**src/rtl/arb8_pkg.sv**
```systemverilog
// Shared types and constants for the 8-way round-robin arbiter.
package arb8_pkg;

    localparam int CNTW = 8;
    localparam int NREQ = 8;

    typedef enum logic [1:0] {
        ST_IDLE,
        ST_OWN,
        ST_TURN
    } state_t;

endpackage

```
**src/rtl/rr_pick8.sv**
```systemverilog
// Combinational round-robin picker: first set request scanning from ptr
// upward, wrapping 7 -> 0. Reusable by any 8-way arbiter.
module rr_pick8
    import arb8_pkg::*;
(
    input  logic [NREQ-1:0] req,
    input  logic [2:0]      ptr,
    output logic [2:0]      win,
    output logic            valid
);

    logic [NREQ-1:0] rot;
    logic [2:0]      off;

    // Rotate so bit 0 is the requester at ptr, then take the lowest set bit
    // and translate the offset back to an absolute index.
    always_comb begin
        rot   = NREQ'({req, req} >> ptr);
        off   = 3'd0;
        valid = 1'b0;
        for (int i = NREQ - 1; i >= 0; i--) begin
            if (rot[i]) begin
                off   = 3'(i);
                valid = 1'b1;
            end
        end
        win = 3'(ptr + off);
    end

endmodule

```
**src/rtl/arb8.sv**
```systemverilog
// Round-robin arbiter and mux sequencer for an 8-way shared resource.
// Grants one owner at a time, limits bursts once others wait, and inserts
// turnaround cycles so the mux select never moves under a live grant.
module arb8
    import arb8_pkg::*;
#(
    parameter int MAXBURST = 8,
    parameter int TURN     = 1
)
(
    input  logic            sys_clk,
    input  logic            sys_rst,
    input  logic [NREQ-1:0] req,
    output logic [NREQ-1:0] gnt,
    output logic [2:0]      sel,
    output logic            busy
);

    localparam logic [CNTW-1:0] MAXB  = CNTW'(MAXBURST);
    localparam logic [1:0]      TURNV = 2'(TURN);

    state_t          state, state_n;
    logic [2:0]      ptr, ptr_n;
    logic [CNTW-1:0] cnt, cnt_n;
    logic [1:0]      tcnt, tcnt_n;
    logic [NREQ-1:0] gnt_n;
    logic [2:0]      sel_n;
    logic [2:0]      win;
    logic            win_valid;
    logic            owner_req;
    logic            others_req;
    logic            end_grant;

    rr_pick8 u_pick (
        .req   (req),
        .ptr   (ptr),
        .win   (win),
        .valid (win_valid)
    );

    // Owner is whoever sel points at; a grant ends on release or when the
    // burst limit is hit while someone else is waiting.
    always_comb begin
        owner_req  = req[sel];
        others_req = |(req & ~gnt);
        end_grant  = !owner_req || ((cnt >= MAXB) && others_req);
    end

    // Next-state logic for FSM, pointer, counters and registered outputs.
    always_comb begin
        state_n = state;
        ptr_n   = ptr;
        cnt_n   = cnt;
        tcnt_n  = tcnt;
        gnt_n   = gnt;
        sel_n   = sel;
        case (state)
            ST_IDLE: begin
                if (win_valid) begin
                    gnt_n   = NREQ'(1) << win;
                    sel_n   = win;
                    cnt_n   = CNTW'(1);
                    state_n = ST_OWN;
                end
            end
            ST_OWN: begin
                if (end_grant) begin
                    gnt_n = '0;
                    ptr_n = 3'(sel + 3'd1);
                    if (TURNV != 2'd0) begin
                        state_n = ST_TURN;
                        tcnt_n  = TURNV;
                    end else begin
                        state_n = ST_IDLE;
                    end
                end else if (cnt < MAXB) begin
                    cnt_n = cnt + CNTW'(1);
                end
            end
            ST_TURN: begin
                gnt_n = '0;
                if (tcnt <= 2'd1) begin
                    state_n = ST_IDLE;
                    tcnt_n  = 2'd0;
                end else begin
                    tcnt_n = tcnt - 2'd1;
                end
            end
            default: begin
                state_n = ST_IDLE;
                gnt_n   = '0;
            end
        endcase
    end

    // State and output registers with synchronous reset.
    always_ff @(posedge sys_clk) begin
        if (sys_rst) begin
            state <= ST_IDLE;
            ptr   <= 3'd0;
            cnt   <= '0;
            tcnt  <= 2'd0;
            gnt   <= '0;
            sel   <= 3'd0;
        end else begin
            state <= state_n;
            ptr   <= ptr_n;
            cnt   <= cnt_n;
            tcnt  <= tcnt_n;
            gnt   <= gnt_n;
            sel   <= sel_n;
        end
    end

    assign busy = (state != ST_IDLE);

endmodule

```
**config.mk**
```make
export PLATFORM = ihp-sg13g2
export DESIGN_NAME = arb8
export DESIGN_NICKNAME = d
export VERILOG_FILES = /design/src/rtl/arb8_pkg.sv /design/src/rtl/rr_pick8.sv /design/src/rtl/arb8.sv
export SDC_FILE = /design/constraint.sdc
export NUM_CORES = 1
export LEC_CHECK = 0
export BUFFER_PORTS_ARGS = -buffer_cell sg13g2_buf_2
export CAP_MARGIN = 5
export CORE_UTILIZATION = 45
export DETAILED_ROUTE_END_ITERATION = 10
export PLACE_DENSITY = 0.67
export SKIP_LAST_GASP = 1
export SLEW_MARGIN = 20
export SYNTH_ARGS = -nofsm -noshare
export SYNTH_HDL_FRONTEND = slang
export SYNTH_SLANG_ARGS = --single-unit
```
**constraint.sdc**
```tcl
create_clock -name sys_clk -period 3.9 [get_ports sys_clk]
set_input_delay 0.585 -clock sys_clk [delete_from_list [all_inputs] [get_ports sys_clk]]
set_output_delay 0.585 -clock sys_clk [all_outputs]
set_load 0.02 [all_outputs]
```
==> results of run 1 <==
through the flow:
step                hold WS [ns]  setup slack [ns]  area (um2)
global placement          0.2647             1.582        4313
finish                    0.2761             1.591        4396
global route              0.2884             1.430        4396
floorplan                 0.2541             1.999        4273
detailed placement        0.2662             1.476        4313
CTS                       0.2808             1.606        4396
flip-flops by register name (all words and copies together) (netlist names):
name,cells
cnt,8
gnt,8
ptr,3
sel,3
state,2
tcnt,2
area by class of cell:
type | count | area [um2]
Sequential cell | 26 | 1274
Tie cell | 26 | 188.7
Multi-Input combinational cell | 199 | 2449
Fill cell | 522 | 4226
Clock inverter | 2 | 10.89
Timing Repair Buffer | 40 | 328.4
Clock buffer | 5 | 72.58
Inverter | 13 | 72.58
final timing paths:
path / from / to
setup reg to reg: ptr[1]$_SDFFE_PP0P_ / gnt[0]$_SDFFE_PP0P_
hold reg to reg: cnt[7]$_SDFFE_PP0P_ / cnt[7]$_SDFFE_PP0P_
setup / recovery: ptr[1]$_SDFFE_PP0P_ / gnt[0]$_SDFFE_PP0P_
hold / removal: cnt[7]$_SDFFE_PP0P_ / cnt[7]$_SDFFE_PP0P_
power groups by stage:
stage	clock [W]	combinational, W	sequential [W]
floorplan	0	0.000336	0.000444
CTS	0.000111	0.000382	0.000446
global placement	0	0.000376	0.000450
detailed placement	0	0.000381	0.000451
finish	0.000108	0.000384	0.000446
global route	0.000119	0.000417	0.000449
logic make-up (layout without fill, tap and decap cells):
logic type / after synthesis / count (layout) / synth area share, %
simple gates: 117 / 117 / 25.81
compound gates: 46 / 46 / 11.79
mux: 30 / 30 / 20.13
buf+inv: 30 / 60 / 8.825
flops: 26 / 26 / 31.13
xor+xnor: 6 / 6 / 2.129
other cells: 1 / 26 / 0.1774
cell usage after synthesis (2+ instances only):
library cell,instances,share of area (%)
xnor2_1,4,1.4
mux2_1,16,7.1
a21oi_1,17,3.8
mux4_1,14,13
nand3b_1,3,0.93
nor3_2,4,1.6
and2_1,11,2.4
a221oi_1,5,1.8
nand2_1,19,3.4
inv_1,12,1.6
and3_1,2,0.62
buf_4,4,1.4
xor2_1,2,0.71
nor3_1,5,1.1
buf_8,3,1.7
a21o_1,8,2.5
or2_1,3,0.67
buf_16,2,2.2
buf_1,2,0.35
nand4_1,4,1.1
nand3_1,6,1.3
nand2b_1,9,2.0
nor2_1,25,4.4
nor4_1,6,1.6
o21ai_1,13,2.9
buf_2,6,1.3
a22oi_1,2,0.53
dfrbpq_1,26,31
nor2b_1,18,4.0
layer usage:
metal | global-route usage [%] | vias up
Metal1 | - | 1029
Metal2 | 15.43 | 854
Metal3 | 9.697 | 25
Metal4 | 0 | 0
Metal5 | 0 | -
==> summary.md, run 1 <==
| Metric | Value |
|---|---|
| PortBufs | `21` |
| Inserted Diodes | `0` |
| DIE AREA | `16990 um2` |
| Initial core utilization | `47.45%` |
| Clock transition at the registers of the reported paths | `0.05 ns` |
| Power Density | `213.2 nW/um2` |
| Sw Share | `30.14%` |
| CTS Root Cell | `buf_4` |
| Clock buffers created by TritonCTS | `5` |
| DR vias | `1908` |
| Post_cts resized | `0` |
| Post-synthesis register bit count | `26` |
| Core Area | `8622 um2` |
| Max Root-Sink Buffers | `2` |
| Logic pwr share | `41.0%` |
| IO Count | `22` |
| Most frequent CP cell | `buf_1` |
| Pins over their fanout limit | `0` |
| H-Tree Depth | `2` |
| Post-detail-place hpwl | `6.095 mm` |
| DRC errors left | `0` |
| Post-CTS Setup Bufs | `0` |
| Syn Area/Cell | `15.98 um2` |
| Metal4 WL | `118 um` |
| Cells after Synth | `256` |
| Inst Count DP | `304` |
| Site Rows | `24` |
| RSZ-0062 raised after global routing | `false` |
| First DRT Iteration DRCs | `109` |
| CP required | `3.98 ns` |
| Layout Cells excl Fill | `311` |
| Fin. max-slew vios | `0` |
| Number of global-route vias before repair | `1901` |
| Worst setup SP type | `register` |
| Initial antenna violation count | `0` |
| Die X | `130.4 um` |
| Register share of total power | `47.6%` |
| Max layer used | `Metal4` |
| Fmax | `0.4331 GHz` |
| Critical Path AT | `2.39 ns` |
| MaxCap Viol Count | `0` |
| Worst reg2reg path depth | `10` |
| GRT Total Usage | `6.102%` |
| CP max stage delay | `0.28 ns` |
| Clk pwr share | `11.5%` |
| VDD IR-drop max | `1926 uV` |
| Hold path cells | `1` |
| Tot Pwr | `0.0009374 W` |
| Skew-Pair Late Insertion Delay | `0.20 ns` |
| CTS Hold Buffers Added | `0` |
| TritonCTS clock tree | `built` |
| Synthesized cell area | `4091 um2` |
| Wl on Metal2 | `4.097 mm` |
| Crit path cell chain | `buf_1 -> buf_1 -> inv_2 -> mux4_1 -> nor2_1 -> a221oi_1 -> a22oi_1 -> o21ai_1 -> xnor2_1 -> a21o_1` |
| Setup TNS | `0 ns` |
| Pre-Repair DR Iteration Count | `4` |
| Slowest CP cell | `a221oi_1` |
| Top FF cell, synth | `dfrbpq_1` |
| Worst-case clock skew | `0.005122 ns` |
| Layout Utilization | `50.99%` |
| Clk sinks | `26` |
| Ratio of cells with drive above 1 in the final layout | `10.29%` |
| Final hold violation count | `0` |
| Path length in cells of the critical path | `10` |
| Final worst path period share | `59.20%` |
| Warnings, synthesis | `1` |
| Layout area overhead | `7.450%` |
| Placer Congestion | `0.4777` |
| Hold Crit Class | `register to register` |
| WS Path Type | `register to register` |
| Vias per cell | `6.135` |
| Commonest cells after routing, fill and taps aside | `dfrbpq_1 (26), tiehi (26), nor2_1 (25), buf_2 (21)` |
| Synth cell types | `34` |
| First-pass GRT wire length | `12.00 mm` |
| Cell-internal power | `0.0006546 W` |
| Setup violators final | `0` |
| Tap Cells | `0` |
| Outcome | `finished clean` |
| Metal3 routed WL | `3.374 mm` |
| Final wirelength | `7.589 mm` |
| Sequential area share after synthesis | `31.13%` |
| Pin count of the biggest net entering global routing | `9` |
| Bufs and invs on worst path | `3` |
| Drt wl/cell | `24.40 um` |
| CP max FO | `8` |
| Die H | `130.4 um` |
| R2r setup slk | `1.59 ns` |
| DRT antenna net count | `0` |
| Overflow after GRT | `0` |
| Crit end category | `register` |
| Tightest Pin Transition | `0.3539 ns` |
| Worst slew margin | `85.89%` |
| Minimum period implied by the final worst setup slack | `2.309 ns` |
| Final-stage net count | `321` |
| P_leak | `277.1 nW` |
| CP top delay family | `compound AO/OA/AOI/OAI gates` |
| Sw Pwr | `0.0002825 W` |
Power figures use the tool's default switching activity.
==> inputs of run 2 (changes only) <==
==> constraint.sdc (replaced) <==
create_clock -name sys_clk -period 2.3 [get_ports sys_clk]
set_input_delay 0.345 -clock sys_clk [delete_from_list [all_inputs] [get_ports sys_clk]]
set_output_delay 0.345 -clock sys_clk [all_outputs]
set_load 0.02 [all_outputs]
==> summary.md, run 2 (synthesized netlist as in run 1, its figures left out) <==
| Metric | Value |
|---|---|
| Final hold violation count | `0 (unchanged)` |
| Slowest CP cell | `dfrbpq_1` |
| Max Root-Sink Buffers | `2 (unchanged)` |
| Cell-internal power | `0.001121 W (+71%)` |
| Outcome | `finished clean` |
| Register share of total power | `47.1% (-0.5 points)` |
| VDD IR-drop max | `3399 uV (+76%)` |
| TritonCTS clock tree | `built` |
| Number of global-route vias before repair | `2078 (+9.3%)` |
| Sw Pwr | `0.0004808 W (+70%)` |
| Post-DP Area | `4365 um2 (+1.2%)` |
| IO Count | `22 (unchanged)` |
| Layout area overhead | `8.736%` |
| Crit end category | `register` |
| DRT antenna net count | `0 (unchanged)` |
| Die X | `130.4 um (unchanged)` |
| DR vias | `1992 (+4.4%)` |
| Bufs and invs on worst path | `2 (-1)` |
| Worst setup SP type | `register` |
| Tap Cells | `0 (unchanged)` |
| PortBufs | `21 (unchanged)` |
| Clk pwr share | `11.4% (about the same)` |
| P_leak | `273.5 nW (-1.3%)` |
| Initial antenna violation count | `0 (unchanged)` |
| RSZ-0062 raised after global routing | `false` |
| CP top delay family | `compound AO/OA/AOI/OAI gates` |
| Overflow after GRT | `0 (unchanged)` |
| Setup violators final | `0 (unchanged)` |
| DIE AREA | `16990 um2 (unchanged)` |
| Die H | `130.4 um (unchanged)` |
| Hold Crit Class | `register to register` |
| Site Rows | `24 (unchanged)` |
| First DRT Iteration DRCs | `154 (+41%)` |
| Inserted Diodes | `0 (unchanged)` |
| MaxCap Viol Count | `0 (unchanged)` |
| Logic pwr share | `41.5% (+0.5 points)` |
| Clk sinks | `26 (unchanged)` |
| Pre-CTS WS | `0.2390 ns (-1.237 ns)` |
| Setup TNS | `0 ns (unchanged)` |
| Worst-case clock skew | `0.002270 ns (-0.002852 ns)` |
| Final worst path period share | `89.87% (+31 points)` |
| Pin count of the biggest net entering global routing | `9 (unchanged)` |
| Post-CTS Setup Bufs | `0 (unchanged)` |
| Fin. max-slew vios | `0 (unchanged)` |
| Pre-Repair DR Iteration Count | `4 (unchanged)` |
| Final wirelength | `7.712 mm (+1.6%)` |
| Skew-Pair Late Insertion Delay | `0.19 ns (about the same)` |
| Regs by FF count | `cnt (8), gnt (8)` |
| CTS Root Cell | `buf_4` |
| CP max FO | `8 (unchanged)` |
| Crit path cell chain | `buf_8 -> buf_1 -> a21oi_1 -> mux4_1 -> a221oi_1 -> a22oi_1 -> o21ai_1 -> xnor2_1 -> a21o_1` |
| Critical Path AT | `2.15 ns (-0.24 ns)` |
| DRC errors left | `0 (unchanged)` |
| Ratio of cells with drive above 1 in the final layout | `11.15% (+0.86 points)` |
| Placer Congestion | `0.4726 (-1.1%)` |
| Clock buffers created by TritonCTS | `5 (unchanged)` |
| Fmax | `0.4838 GHz (+12%)` |
| Clock transition at the registers of the reported paths | `0.05 ns (about the same)` |
| Minimum period implied by the final worst setup slack | `2.067 ns (-0.2417 ns)` |
| Layout Utilization | `51.60% (+0.61 points)` |
| Post_cts resized | `0 (unchanged)` |
| Core Area | `8622 um2 (unchanged)` |
| CTS Hold Buffers Added | `0 (unchanged)` |
| WS Path Type | `register to register` |
| GRT Total Usage | `6.455% (+0.35 points)` |
| Drt wl/cell | `24.56 um (+0.65%)` |
| Tightest Pin Transition | `0.3357 ns (-0.01817 ns)` |
| Worst slew margin | `86.61% (+0.72 points)` |
| First-pass GRT wire length | `12.92 mm (+7.6%)` |
| CP max stage delay | `0.30 ns (+0.02 ns)` |
| Final-stage net count | `324 (+0.93%)` |
| H-Tree Depth | `2 (unchanged)` |
| PnR worst setup slack | `0.2329 ns (-1.358 ns)` |
| Final Instance Area | `4449 um2 (+1.2%)` |
| Power Density | `360.0 nW/um2 (+69%)` |
| Initial core utilization | `47.45% (unchanged)` |
| Sw Share | `30.02% (-0.12 points)` |
| Post-detail-place hpwl | `6.262 mm (+2.7%)` |
| CP required | `2.38 ns (-1.60 ns)` |
| Pins over their fanout limit | `0 (unchanged)` |
| Vias per cell | `6.344 (+3.4%)` |
| Commonest cells after routing, fill and taps aside | `dfrbpq_1 (26), tiehi (26), nor2_1 (25), buf_2 (21)` |
[run 2: power by group through the flow]
stage / clock (W) / sequential [W] / combinational (W)
after global routing: 0.000205 / 0.000761 / 0.000727
final: 0.000183 / 0.000754 / 0.000665
after CTS: 0.000187 / 0.000756 / 0.000663
after detailed placement: 0 / 0.000765 / 0.000661
after global placement: 0 / 0.000765 / 0.000653
after floorplan: 0 / 0.000752 / 0.000570
[run 2: final timing paths]
path	start	to	slack [ns]	depth (start not counted)
max	ptr[1]$_SDFFE_PP0P_	gnt[0]$_SDFFE_PP0P_	0.23	9
min	cnt[7]$_SDFFE_PP0P_	cnt[7]$_SDFFE_PP0P_	0.28	1
max reg2reg	ptr[1]$_SDFFE_PP0P_	gnt[0]$_SDFFE_PP0P_	0.23	9
min reg2reg	cnt[7]$_SDFFE_PP0P_	cnt[7]$_SDFFE_PP0P_	0.28	1
[run 2: final cells by class]
class | instances | area, um2
fillers | 524 | 4173
multi-input cells | 199 | 2449
flip-flops and latches | 26 | 1274
repair buffers | 43 | 381.0
tie cells | 26 | 188.7
clock buffers | 5 | 72.58
inverters | 13 | 72.58
clock inverters | 2 | 10.89
[run 2: layer usage]
layer   GRT usage [%]  wire (um)  vias up
Metal1              -          -     1034
Metal2          15.95       3796      888
Metal3          10.45       3515       70
Metal4         0.1096        400        0
Metal5              0          0        -
[run 2: per-stage QoR]
step	instances	power [W]	hold WS, ns
6_report	314	0.001602	0.2793
5_1_grt	314	0.001693	0.2811
4_1_cts	314	0.001605	0.2815
3_5_place_dp	307	0.001426	0.2674
3_3_place_gp	307	0.001418	0.2655
2_1_floorplan	281	0.001322	0.2541
==> inputs of run 3 (changes only) <==
--- a/config.mk
+++ b/config.mk
@@ -7,9 +7,9 @@
 export LEC_CHECK = 0
 export BUFFER_PORTS_ARGS = -buffer_cell sg13g2_buf_2
 export CAP_MARGIN = 5
-export CORE_UTILIZATION = 45
+export CORE_UTILIZATION = 50
 export DETAILED_ROUTE_END_ITERATION = 10
-export PLACE_DENSITY = 0.67
+export PLACE_DENSITY = 0.73
 export SKIP_LAST_GASP = 1
 export SLEW_MARGIN = 20
 export SYNTH_ARGS = -nofsm -noshare
==> summary.md, run 3 (synthesized netlist as in run 1, its figures left out) <==
| Metric | Value |
|---|---|
| Core Area | `7804 um2 (-9.5%)` |
| Hold endpoint | `cnt[7]$_SDFFE_PP0P_` |
| MaxCap Viol Count | `0 (unchanged)` |
| Fill cell count | `464 (-11%)` |
| Post-CTS Setup Bufs | `0 (unchanged)` |
| Overflow after GRT | `0 (unchanged)` |
| Critical Path AT | `2.00 ns (-0.15 ns)` |
| Clock buffers created by TritonCTS | `5 (unchanged)` |
| Fmax | `0.5221 GHz (+7.9%)` |
| CTS Hold Buffers Added | `0 (unchanged)` |
| R2r endpoint | `gnt[0]$_SDFFE_PP0P_` |
| CP required | `2.38 ns (about the same)` |
| Inserted Diodes | `0 (unchanged)` |
| H-Tree Depth | `2 (unchanged)` |
| Worst setup SP type | `register` |
| Crit path cell chain | `buf_1 -> a21oi_1 -> mux4_1 -> a221oi_1 -> a22oi_1 -> o21ai_1 -> xnor2_1 -> a21o_1` |
| Die X | `125.5 um (-3.8%)` |
| Die H | `125.5 um (-3.8%)` |
| Crit end category | `register` |
| Commonest cells after routing, fill and taps aside | `dfrbpq_1 (26), tiehi (26), nor2_1 (25), buf_2 (21), buf_1 (21)` |
| Tightest Pin Transition | `0.3694 ns (+0.03368 ns)` |
| VDD IR-drop max | `1506 uV (-56%)` |
| Pins over their fanout limit | `0 (unchanged)` |
| Ratio of cells with drive above 1 in the final layout | `10.51% (-0.64 points)` |
| Drt wl/cell | `23.78 um (-3.2%)` |
| Max Root-Sink Buffers | `2 (unchanged)` |
| PortBufs | `21 (unchanged)` |
| Number of global-route vias before repair | `1974 (-5.0%)` |
| P_leak | `225.9 nW (-17%)` |
| TritonCTS clock tree | `built` |
| Setup violators final | `0 (unchanged)` |
| Layout area overhead | `8.160%` |
| Clock transition at the registers of the reported paths | `0.05 ns (about the same)` |
| Hold path cells | `1 (unchanged)` |
| Setup TNS | `0 ns (unchanged)` |
| Power Density | `359.7 nW/um2 (about the same)` |
| Bufs and invs on worst path | `1 (-1)` |
| Placer Congestion | `0.4721 (-0.11%)` |
| Worst-case clock skew | `0.003014 ns (+0.0007445 ns)` |
| Tap Cells | `0 (unchanged)` |
| Pin count of the biggest net entering global routing | `9 (unchanged)` |
| Initial core utilization | `52.43% (+5.0 points)` |
| CP top delay family | `compound AO/OA/AOI/OAI gates` |
| Minimum period implied by the final worst setup slack | `1.915 ns (-0.1519 ns)` |
| Clk sinks | `26 (unchanged)` |
| GRT Total Usage | `6.792% (+0.34 points)` |
| Final worst path period share | `83.27% (-6.6 points)` |
| Hold_sp | `cnt[7]$_SDFFE_PP0P_` |
| Pre-Repair DR Iteration Count | `4 (unchanged)` |
| Skew-Pair Late Insertion Delay | `0.19 ns (about the same)` |
| Outcome | `finished clean` |
| Hold Crit Class | `register to register` |
| Post_cts resized | `0 (unchanged)` |
| Vias per cell | `6.172 (-2.7%)` |
| RSZ-0062 raised after global routing | `false` |
| Worst slew margin | `85.27% (-1.3 points)` |
| Path length in cells of the critical path | `8 (-1)` |
| WS Path Type | `register to register` |
| CP max stage delay | `0.27 ns (-0.03 ns)` |
| Multi-input gate area | `2449 um2 (unchanged)` |
| Initial antenna violation count | `0 (unchanged)` |
| Slowest CP cell | `dfrbpq_1` |
| DRC errors left | `0 (unchanged)` |
| DRT antenna net count | `0 (unchanged)` |
| Final-stage net count | `324 (unchanged)` |
| Worst reg2reg path depth | `8 (-1)` |
| Register area | `1274 um2 (unchanged)` |
| Regs by FF count | `cnt (8), gnt (8)` |
| Final hold violation count | `0 (unchanged)` |
| Post-detail-place hpwl | `6.000 mm (-4.2%)` |
| Fin. max-slew vios | `0 (unchanged)` |
| DR vias | `1938 (-2.7%)` |
| IO Count | `22 (unchanged)` |
| R2r setup slk | `0.38 ns (+0.15 ns)` |
| Layout Utilization | `56.71% (+5.1 points)` |
| CTS Root Cell | `buf_4` |
| Site Rows | `23 (-4.2%)` |
| First DRT Iteration DRCs | `75 (-51%)` |
| Final wirelength | `7.468 mm (-3.2%)` |
| Reg-to-reg startpoint | `ptr[1]$_SDFFE_PP0P_` |
| CP max FO | `7 (-1)` |
| DIE AREA | `15740 um2 (-7.4%)` |
| First-pass GRT wire length | `12.26 mm (-5.1%)` |
-- run 3: worst max path at each step --
| stage | end | startpoint | slack, ns |
|---|---|---|---|
| after global placement | gnt[0]$_SDFFE_PP0P_ | req[6] | 0.31 |
| after global routing | gnt[0]$_SDFFE_PP0P_ | ptr[1]$_SDFFE_PP0P_ | 0.20 |
| after floorplan | gnt[0]$_SDFFE_PP0P_ | req[7] | 0.64 |
| after detailed placement | gnt[0]$_SDFFE_PP0P_ | req[2] | 0.26 |
| after CTS | gnt[0]$_SDFFE_PP0P_ | ptr[1]$_SDFFE_PP0P_ | 0.39 |
| final | gnt[0]$_SDFFE_PP0P_ | ptr[1]$_SDFFE_PP0P_ | 0.38 |
-- run 3: final cells by class --
class	instances	area share [%]
Inverter	13	1.640
Multi-Input combinational cell	199	55.35
Clock buffer	5	1.640
Clock inverter	2	0.2460
Sequential cell	26	28.78
Tie cell	26	4.264
Timing Repair Buffer	43	8.077
-- run 3: power breakdown --
part           internal [W]  switching [W]  total (W)
sequential         0.000696      0.0000550   0.000751
combinational      0.000335       0.000326   0.000661
clock             0.0000831      0.0000969   0.000180
-- run 3: per-stage QoR --
step                area (um2)  power (W)  setup slack (ns)  hold WS [ns]  std cells
floorplan                 4273   0.001322            0.6388        0.2541        281
CTS                       4425   0.001596            0.3920        0.2780        314
finish                    4425   0.001592            0.3848        0.2737        314
global placement          4342   0.001407            0.3065        0.2652        307
detailed placement        4342   0.001416            0.2630        0.2658        307
global route              4425   0.001684            0.1999        0.2876        314
-- run 3: per-layer routing --
layer	wire length, um	track usage (%)	up-vias	share of wire, %
Metal1	-	-	1029	-
Metal2	4084	17.90	860	55
Metal3	3134	10.00	49	42
Metal4	249	0.3029	0	3.3
Metal5	0	0	-	0
